==> src/rtl/sprite_blitter.sv <==
// rtl/sprite_blitter.sv - DXYN sprite draw engine: RAM byte fetch and VRAM XOR read-modify-write
//
// Purpose:
//   Executes one CHIP-8 / SCHIP / XO-CHIP DXYN draw. Sprite rows are fetched
//   from RAM one byte at a time, each set bit is XORed into the selected VRAM
//   plane by a read-modify-write, and any plane bit that was already set
//   raises the collision (VF) result. Acts as the writer end of the VRAM
//   pixel port while busy is high.
//
// Ports:
//   clk, reset          system clock, synchronous active-high reset
//   start               one-cycle draw request, accepted only when idle
//   x, y                raw VX / VY, reduced modulo the screen size at start
//   n                   sprite height, 0 selects a 16x16 sprite
//   i_addr              address of the first sprite byte
//   hires               1 = 128x64 screen, 0 = 64x32 (top-left of VRAM)
//   plane_mask          bit k enables plane k
//   busy, done          handshake: busy during the draw, done one-cycle pulse
//   collision           VF result, updated with done
//   ram_addr, ram_dout  sprite fetch port, data one cycle after address
//   vram_hpos/vpos      VRAM pixel address
//   vram_pixeli/we      VRAM write data and strobe
//   vram_pixelo         VRAM read data, one cycle after address

module sprite_blitter #(
   parameter int ADDR_W = 16,
   parameter int HRES_W = 7,
   parameter int VRES_W = 6
) (
   input  logic              clk,
   input  logic              reset,
   input  logic              start,
   input  logic [7:0]        x,
   input  logic [7:0]        y,
   input  logic [3:0]        n,
   input  logic [ADDR_W-1:0] i_addr,
   input  logic              hires,
   input  logic [1:0]        plane_mask,
   output logic              busy,
   output logic              done,
   output logic              collision,
   output logic [ADDR_W-1:0] ram_addr,
   input  logic [7:0]        ram_dout,
   output logic [HRES_W-1:0] vram_hpos,
   output logic [VRES_W-1:0] vram_vpos,
   output logic [1:0]        vram_pixeli,
   input  logic [1:0]        vram_pixelo,
   output logic              vram_we
);

   typedef enum logic [2:0] {
      S_IDLE,
      S_FETCH,
      S_FWAIT,
      S_PIX,
      S_RD,
      S_WR,
      S_DONE
   } state_t;

   // Modulo masks for the raw VX / VY values in each resolution.
   localparam logic [7:0] X_MASK_HI = 8'((1 << HRES_W) - 1);
   localparam logic [7:0] X_MASK_LO = 8'((1 << (HRES_W - 1)) - 1);
   localparam logic [7:0] Y_MASK_HI = 8'((1 << VRES_W) - 1);
   localparam logic [7:0] Y_MASK_LO = 8'((1 << (VRES_W - 1)) - 1);

   state_t            r_state;
   logic              r_busy;
   logic              r_done;
   logic              r_coll;
   logic              r_coll_acc;
   logic [ADDR_W-1:0] r_ram_addr;
   logic [HRES_W-1:0] r_hpos;
   logic [VRES_W-1:0] r_vpos;
   logic [7:0]        r_x0;
   logic [7:0]        r_y0;
   logic              r_wide;
   logic [4:0]        r_rows;
   logic              r_hires;
   logic [1:0]        r_mask;
   logic              r_plane;
   logic [4:0]        r_row;
   logic [4:0]        r_col;
   logic              r_hi_done;
   logic [15:0]       r_shift;

   logic [7:0]        w_px;
   logic [7:0]        w_py;
   logic [8:0]        w_scr_w;
   logic [8:0]        w_scr_h;
   logic              w_vis;
   logic              w_row_end;
   logic              w_more_rows;
   logic [1:0]        w_plane_bit;

   // Absolute pixel position; one bit wider than VRAM so that positions
   // past the right/bottom edge are clipped instead of wrapping.
   assign w_px        = r_x0 + {3'b000, r_col};
   assign w_py        = r_y0 + {3'b000, r_row};
   assign w_scr_w     = r_hires ? 9'(1 << HRES_W) : 9'(1 << (HRES_W - 1));
   assign w_scr_h     = r_hires ? 9'(1 << VRES_W) : 9'(1 << (VRES_W - 1));
   assign w_vis       = ({1'b0, w_px} < w_scr_w) && ({1'b0, w_py} < w_scr_h);
   assign w_row_end   = (r_col == (r_wide ? 5'd16 : 5'd8));
   assign w_more_rows = ((r_row + 5'd1) < r_rows);
   assign w_plane_bit = r_plane ? 2'b10 : 2'b01;

   always_ff @(posedge clk) begin
      if (reset) begin
         r_state    <= S_IDLE;
         r_busy     <= 1'b0;
         r_done     <= 1'b0;
         r_coll     <= 1'b0;
         r_coll_acc <= 1'b0;
         r_ram_addr <= '0;
         r_hpos     <= '0;
         r_vpos     <= '0;
         r_x0       <= '0;
         r_y0       <= '0;
         r_wide     <= 1'b0;
         r_rows     <= '0;
         r_hires    <= 1'b0;
         r_mask     <= '0;
         r_plane    <= 1'b0;
         r_row      <= '0;
         r_col      <= '0;
         r_hi_done  <= 1'b0;
         r_shift    <= '0;
      end else begin
         r_done <= 1'b0;
         case (r_state)
            S_IDLE: begin
               if (start) begin
                  r_busy     <= 1'b1;
                  r_coll_acc <= 1'b0;
                  r_ram_addr <= i_addr;
                  r_x0       <= x & (hires ? X_MASK_HI : X_MASK_LO);
                  r_y0       <= y & (hires ? Y_MASK_HI : Y_MASK_LO);
                  r_wide     <= (n == 4'd0);
                  r_rows     <= (n == 4'd0) ? 5'd16 : {1'b0, n};
                  r_hires    <= hires;
                  r_mask     <= plane_mask;
                  // First enabled plane; with no plane enabled the draw
                  // goes straight to DONE and this value is never used.
                  r_plane    <= ~plane_mask[0];
                  r_row      <= '0;
                  r_col      <= '0;
                  r_hi_done  <= 1'b0;
                  r_state    <= (plane_mask == 2'b00) ? S_DONE : S_FETCH;
               end
            end

            S_FETCH: begin
               // Address was presented this cycle; plane data is contiguous,
               // so the pointer simply runs forward across rows and planes.
               r_ram_addr <= r_ram_addr + ADDR_W'(1);
               r_state    <= S_FWAIT;
            end

            S_FWAIT: begin
               if (r_wide && !r_hi_done) begin
                  r_shift[15:8] <= ram_dout;
                  r_hi_done     <= 1'b1;
                  r_state       <= S_FETCH;
               end else begin
                  if (r_wide) begin
                     r_shift[7:0] <= ram_dout;
                  end else begin
                     r_shift <= {ram_dout, 8'h00};
                  end
                  r_hi_done <= 1'b0;
                  r_col     <= '0;
                  r_state   <= S_PIX;
               end
            end

            S_PIX: begin
               if (w_row_end) begin
                  if (w_more_rows) begin
                     r_row   <= r_row + 5'd1;
                     r_state <= S_FETCH;
                  end else if (!r_plane && r_mask[1]) begin
                     r_plane <= 1'b1;
                     r_row   <= '0;
                     r_state <= S_FETCH;
                  end else begin
                     r_state <= S_DONE;
                  end
               end else begin
                  r_shift <= {r_shift[14:0], 1'b0};
                  r_col   <= r_col + 5'd1;
                  if (r_shift[15] && w_vis) begin
                     r_hpos  <= w_px[HRES_W-1:0];
                     r_vpos  <= w_py[VRES_W-1:0];
                     r_state <= S_RD;
                  end
               end
            end

            S_RD: begin
               r_state <= S_WR;
            end

            S_WR: begin
               if (vram_pixelo[r_plane]) begin
                  r_coll_acc <= 1'b1;
               end
               r_state <= S_PIX;
            end

            S_DONE: begin
               r_done  <= 1'b1;
               r_busy  <= 1'b0;
               r_coll  <= r_coll_acc;
               r_state <= S_IDLE;
            end

            default: begin
               r_state <= S_IDLE;
            end
         endcase
      end
   end

   assign busy      = r_busy;
   assign done      = r_done;
   assign collision = r_coll;
   assign ram_addr  = r_ram_addr;
   assign vram_hpos = r_hpos;
   assign vram_vpos = r_vpos;

   // The read data only arrives in the WR cycle, so the write data and strobe
   // are decoded from the state register rather than registered a cycle
   // ahead; this keeps a visible set bit at three cycles.
   assign vram_we     = (r_state == S_WR);
   assign vram_pixeli = vram_pixelo ^ w_plane_bit;

endmodule

==> config.mk <==
export PLATFORM = ihp-sg13g2
export DESIGN_NAME = sprite_blitter
export DESIGN_NICKNAME = d
export VERILOG_FILES = /design/src/rtl/sprite_blitter.sv
export SDC_FILE = /design/constraint.sdc
export NUM_CORES = 1
export LEC_CHECK = 0
export BUFFER_PORTS_ARGS = -buffer_cell sg13g2_buf_4
export CORE_MARGIN = 24
export CORE_UTILIZATION = 24
export CTS_BUF_LIST = sg13g2_buf_16
export CTS_CLUSTER_DIAMETER = 30
export DETAILED_ROUTE_END_ITERATION = 10
export PLACE_DENSITY = 0.51
export SYNTH_ARGS = -nofsm -noshare
export SYNTH_HDL_FRONTEND = slang
export SYNTH_SLANG_ARGS = --single-unit
==> constraint.sdc <==
create_clock -name clk -period 2.1 [get_ports clk]
set_input_delay 0.105 -clock clk [delete_from_list [all_inputs] [get_ports clk]]
set_output_delay 0.105 -clock clk [all_outputs]
set_load 0.005 [all_outputs]
==> impl_metrics.json, run 1 <==
{
  "violations": "fanout limit",
  "multiInputGateArea_mm2": 0.00447,
  "timing.final.crit_period_ns": 1.76,
  "drc": 0,
  "htreeDepth": 4,
  "drive_gt1_share_pct": 15.0,
  "finClkSkew_ns": 0.00739,
  "timing.fmax_mhz": 567,
  "max_cap_violations": 0,
  "setup_viol": 0,
  "via_per_inst": 5.36,
  "final_hold_viol_count": 0,
  "cp.arrival_ns": 1.85,
  "avgRoutedWirePerCell_um": 23.5,
  "cts_made_buffers": 17,
  "io_buffers": 83,
  "dr.pass1.iters": 4,
  "mostFrequentLayoutCell": "nand2_1",
  "grt.overflow.total": 0,
  "p_leak_uw": 1.68,
  "die_h_um": 244,
  "clockBufferDepth": 2,
  "tritoncts": "done",
  "tightest_slew_ns": 0.447,
  "finalPower_uw": 4970,
  "synth_cell_types": 34,
  "seq_area_frac_synth_pct": 44.5,
  "num_antenna_cells": 0,
  "cts_resized": 0,
  "num_vias": 4423,
  "rows": 51,
  "regArea_mm2": 0.00412,
  "synth_warnings": 1,
  "hold_path_class": "in2reg",
  "relSlewSlack_pct": 82.2,
  "clockRootBuffer": "buf_16",
  "track_usage_pct": 4.45,
  "fillCellCount": 2576,
  "first_global_vias": 4648,
  "yosys_register_bits": 84,
  "num_io_pins": 87,
  "powerDensity_mw_per_mm2": 423,
  "hold_slack_ns": 0.0524,
  "grt_start_max_net_pins": 17,
  "nWellTaps": 0,
  "clock-sinks": 84,
  "core_mm2": 0.0378,
  "period_share_pct": 83.9,
  "clock_latency_ns": 0.22,
  "worstPathMaxFanout": 8,
  "fp.dieW_um": 244,
  "placed_area_mm2": 0.0109,
  "syn-cell-area_mm2": 0.00926,
  "start_kind": "flip-flop",
  "run_status": "finished with violations",
  "synth_cells": 623,
  "drtIter0Drc": 168,
  "grt_pass1_wl_um": 30100,
  "clk_pin_slew_ns": 0.02,
  "finalSetupTns_ns": 0,
  "dieArea_mm2": 0.0597,
  "antenna_found_initial": 0,
  "place_congestion": 0.513,
  "fin_area_mm2": 0.0118,
  "critPathRequiredTime_ns": 2.19,
  "cp-end-kind": "flip-flop",
  "layout_common_cells": "nand2_1 (87), dfrbpq_1 (84), tiehi (84), buf_4 (83), nor2_1 (81)",
  "rsz0062_at_grt": "false",
  "drt-total-wl_um": 19400,
  "synth.avg_cell_area_um2": 14.9,
  "layout.nets": 867,
  "crit_type": "reg2reg",
  "ir_drop_uv": 10000,
  "syn_to_final_growth_pct": 27.0,
  "cts_hold_buf": 3,
  "detailed_place_hpwl_um": 15600,
  "slew_viol_final": 0,
  "fanout_violations": 1,
  "cts_setup_buffers": 0,
  "initial_utilization_pct": 24.5,
  "drtAntennaViolNets": 0,
  "final_util_pct": 31.1
}
==> power by group <==
part | switching (uW) | internal, uW | total (uW)
Sequential | 103 | 2380 | 2480
Clock | 542 | 1180 | 1730
Combinational | 417 | 344 | 761
==> routing by layer <==
layer   wire length (um)  global-route usage [%]
Metal2             10100                    10.2
Metal4               103                       0
Metal3              9180                    7.82
Metal5                 7                       0
==> state kept, by name, indices dropped and copies added, names as in the netlist, 3 cells and up <==
register / cells
r_shift: 16
ram_addr: 16
r_x0: 7
vram_hpos: 7
r_y0: 6
vram_vpos: 6
r_col: 5
r_row: 5
r_rows: 4
r_state: 3
==> final timing paths <==
| check | slack (ns) | startpoint | endpoint | cells after the start |
|---|---|---|---|---|
| min | 0.05 | reset | r_hi_done | 2 |
| max | 0.34 | r_x0[0] | vram_vpos[0] | 9 |
| min reg2reg | 0.30 | r_mask[1] | r_mask[1] | 2 |
| max reg2reg | 0.34 | r_x0[0] | vram_vpos[0] | 9 |
==> layout make-up <==
| cell class | instances | area share [%] |
|---|---|---|
| clock buffers | 17 | 6.56 |
| clock inverters | 12 | 0.556 |
| inverters | 14 | 0.648 |
| multi-input cells | 474 | 38.0 |
| flip-flops and latches | 84 | 35.0 |
| tie cells | 84 | 5.19 |
| repair buffers | 140 | 14.0 |
==> critical path, cell delays in order (launching register included) <==
cell and delay [ns]:
dfrbpq_1 0.20, a22oi_1 0.13, nor2_2 0.08, a221oi_1 0.23
a221oi_1 0.13, a221oi_1 0.25, and2_1 0.28, buf_1 0.17
nor2_1 0.05, nor3_1 0.09
==> Yosys cell counts <==
master / number / area share [%]
nand2_1: 87 / 6.8
dfrbpq_1: 84 / 44
nor2_1: 81 / 6.4
a21oi_1: 66 / 6.5
buf_1: 38 / 3.0
o21ai_1: 34 / 3.3
nand3_1: 24 / 2.4
nor3_1: 22 / 2.2
nor2b_1: 20 / 2.0
xnor2_1: 18 / 2.8
inv_1: 14 / 0.82
a22oi_1: 13 / 1.5
a221oi_1: 12 / 1.9
nand2b_1: 11 / 1.1
a21o_1: 10 / 1.4
and2_1: 10 / 0.98
mux2_1: 9 / 1.8
nand2_2: 9 / 1.1
xor2_1: 8 / 1.3
a21oi_2: 7 / 1.1
nand4_1: 7 / 0.82
nor4_1: 7 / 0.82
buf_8: 6 / 1.5
or2_1: 6 / 0.59
nor2_2: 4 / 0.47
buf_16: 3 / 1.5
nand3b_1: 3 / 0.41
and3_1: 2 / 0.27
buf_2: 2 / 0.20
nor3_2: 2 / 0.35
buf_4: 1 / 0.16
nor2b_2: 1 / 0.14
or3_1: 1 / 0.14
tiehi: 1 / 0.078
==> logic make-up (layout without fill, tap and decap cells) <==
| logic type | Yosys count | in the layout | synth area share [%] |
|---|---|---|---|
| xor+xnor | 26 | 26 | 4.08 |
| flops | 84 | 84 | 44.5 |
| compound gates | 142 | 142 | 15.7 |
| simple gates | 297 | 297 | 26.8 |
| buf+inv | 64 | 183 | 7.16 |
| other cells | 1 | 84 | 0.0784 |
| mux | 9 | 9 | 1.76 |
==> metrics by stage <==
step,instances,setup WS [ns]
detailed placement,793,0.314
global route,825,0.150
global placement,793,0.355
CTS,825,0.297
finish,825,0.337
floorplan,706,0.525
(Power assumes the default switching activity.)
==> run 2, diff against run 1 <==
==> constraint.sdc (replaced) <==
create_clock -name clk -period 1.7 [get_ports clk]
set_input_delay 0.085 -clock clk [delete_from_list [all_inputs] [get_ports clk]]
set_output_delay 0.085 -clock clk [all_outputs]
set_load 0.005 [all_outputs]
==> run 2 against run 1 <==
The flow still finishes with violations (fanout limit). Combinational power rose by 28%. Via count rose by 2.0%. Final cell count grew 2.9%. Die area is the same. Critical path depth up 1. Core utilization up 0.83 points. Largest cell class unchanged. Global-route usage hardly changed. Setup slack lost 0.15 ns. Maximum frequency is 16% higher. Sequential power increased by 23%. First-iteration DRC count is 1.2% higher. Count of clock-buffer cells in the layout unchanged.
==> impl_metrics.json, run 2 (synthesis results as in run 1) <==
{
  "antenna_found_initial": 0,
  "final_util_pct": 31.9,
  "drc": 0,
  "cpMostUsedCell": "a221oi_1",
  "grt.overflow.total": 0,
  "num_vias": 4513,
  "timing.final.crit_period_ns": 1.51,
  "die_h_um": 244,
  "cp-end-kind": "flip-flop",
  "slowest_delay_ns": 0.22,
  "tightest_slew_ns": 0.437,
  "hold_slack_ns": 0.0339,
  "fin_area_mm2": 0.0121,
  "rsz0062_at_grt": "false",
  "wl_metal2_um": 10200,
  "dr.pass1.iters": 4,
  "cp.arrival_ns": 1.61,
  "layout_common_cells": "nand2_1 (87), dfrbpq_1 (84), tiehi (84), buf_4 (84), nor2_1 (81)",
  "fanout_violations": 1,
  "avgRoutedWirePerCell_um": 23.2,
  "grt_util_metal2_pct": 10.2,
  "hold_path_class": "in2reg",
  "clockRootBuffer": "buf_16",
  "initial_utilization_pct": 24.5,
  "num_antenna_cells": 0,
  "crit_type": "reg2reg",
  "drtIter0Drc": 170,
  "fp.dieW_um": 244,
  "drive_gt1_share_pct": 15.5,
  "layout.nets": 891,
  "relSlewSlack_pct": 82.6,
  "metal4_usage_pct": 0.0220,
  "dieArea_mm2": 0.0597,
  "clock_latency_ns": 0.23,
  "cp.depth": 10,
  "hold_depth": 3,
  "finClkSkew_ns": 0.0138,
  "drtAntennaViolNets": 0,
  "max_cap_violations": 0,
  "clock-sinks": 84,
  "detailed_place_hpwl_um": 15800,
  "finalSetupTns_ns": 0,
  "critical_path.top_delay_family": "compound AO/OA/AOI/OAI gates",
  "cts_made_buffers": 17,
  "critPathRequiredTime_ns": 1.80,
  "post-place-ws_ns": 0.0930,
  "grt_start_max_net_pins": 17,
  "grt_pass1_wl_um": 30400,
  "crit_chain": "a22oi_1, nor2_2, a221oi_1, a221oi_1, a221oi_1, buf_1, nand2_2, buf_4, nand2_1, a21oi_2",
  "clockBufferDepth": 2,
  "setup_viol": 0,
  "via_per_inst": 5.32,
  "core_mm2": 0.0378,
  "start_kind": "flip-flop",
  "tritoncts": "done",
  "first_global_vias": 4763,
  "htreeDepth": 4,
  "period_share_pct": 89.0,
  "powerDensity_mw_per_mm2": 512,
  "p_leak_uw": 1.67,
  "setup_ws_ns": 0.186,
  "grt-busiest-layer": "Metal2",
  "metal3_usage_pct": 7.98,
  "wl_metal4_um": 112,
  "track_usage_pct": 4.50,
  "drt-total-wl_um": 19700,
  "syn_to_final_growth_pct": 30.4,
  "worstPathMaxFanout": 8,
  "reg2reg_depth": 10,
  "wl_metal3_um": 9430,
  "ir_drop_uv": 8390,
  "final_hold_viol_count": 0,
  "place_congestion": 0.515,
  "timing.fmax_mhz": 661,
  "io_buffers": 83,
  "clk_pin_slew_ns": 0.03,
  "run_status": "finished with violations",
  "crit_buf_inv": 2,
  "violations": "fanout limit",
  "nWellTaps": 0,
  "num_io_pins": 87,
  "slew_viol_final": 0,
  "slowest_stage": "a221oi_1",
  "placed_area_mm2": 0.0109,
  "mostFrequentLayoutCell": "nand2_1",
  "rows": 51
}
==> run 2: cell types whose count changed in the layout (fill, tap and decap cells not counted), sizes merged <==
cell / previous run / this run
buf: 154 / 167
dlygate4sd3: 3 / 14
==> run 2: stage by stage <==
| step | std cells | total power [uW] |
|---|---|---|
| global route | 849 | 6470 |
| CTS | 830 | 6220 |
| floorplan | 706 | 3670 |
| detailed placement | 799 | 4050 |
| global placement | 799 | 4050 |
| finish | 849 | 6180 |
==> run 2: cell type report <==
class                           count  area (um2)
Inverter                           14        76.2
Sequential cell                    84        4120
Clock buffer                       17         771
Multi-Input combinational cell    474        4480
Tie cell                           84         610
Clock inverter                     12        65.3
Fill cell                        2559       25800
Timing Repair Buffer              164        1950
==> run 2: where the power goes <==
part | internal [uW] | total (uW) | switching (uW)
logic | 444 | 974 | 530
clock network | 1460 | 2140 | 676
registers | 2940 | 3060 | 122
total | 4850 | 6180 | 1330
==> run 2: routing by layer <==
metal   vias to the layer above  part of all wire [%]
Metal5                        -                     0
Metal4                        0                  0.57
Metal3                       25                    48
Metal2                     1950                    52
Metal1                     2538                     -
==> run 2: timing repair <==
action / in CTS / in global routing
hold endpoints to repair: 2 / 11
hold buffers: 2 / 12
setup endpoints to repair: 0 / 21
resized for setup: 0 / 2
setup buffers: 0 / 7
==> run 2: worst register-to-register path: stages, from the launching register on <==
cell	delay, ns
dfrbpq_1	0.20
a22oi_1	0.14
nor2_2	0.08
a221oi_1	0.20
a221oi_1	0.12
a221oi_1	0.22
buf_1	0.13
nand2_2	0.09
buf_4	0.12
nand2_1	0.06
a21oi_2	0.05
==> run 2: worst paths after layout <==
| path | start | endpoint | slack [ns] |
|---|---|---|---|
| worst max register to register | r_x0[0] | vram_vpos[2] | 0.19 |
| worst max-delay path | r_x0[0] | vram_vpos[2] | 0.19 |
| worst min-delay path | y[0] | r_y0[0] | 0.03 |
| worst min register to register | r_mask[1] | r_mask[1] | 0.30 |
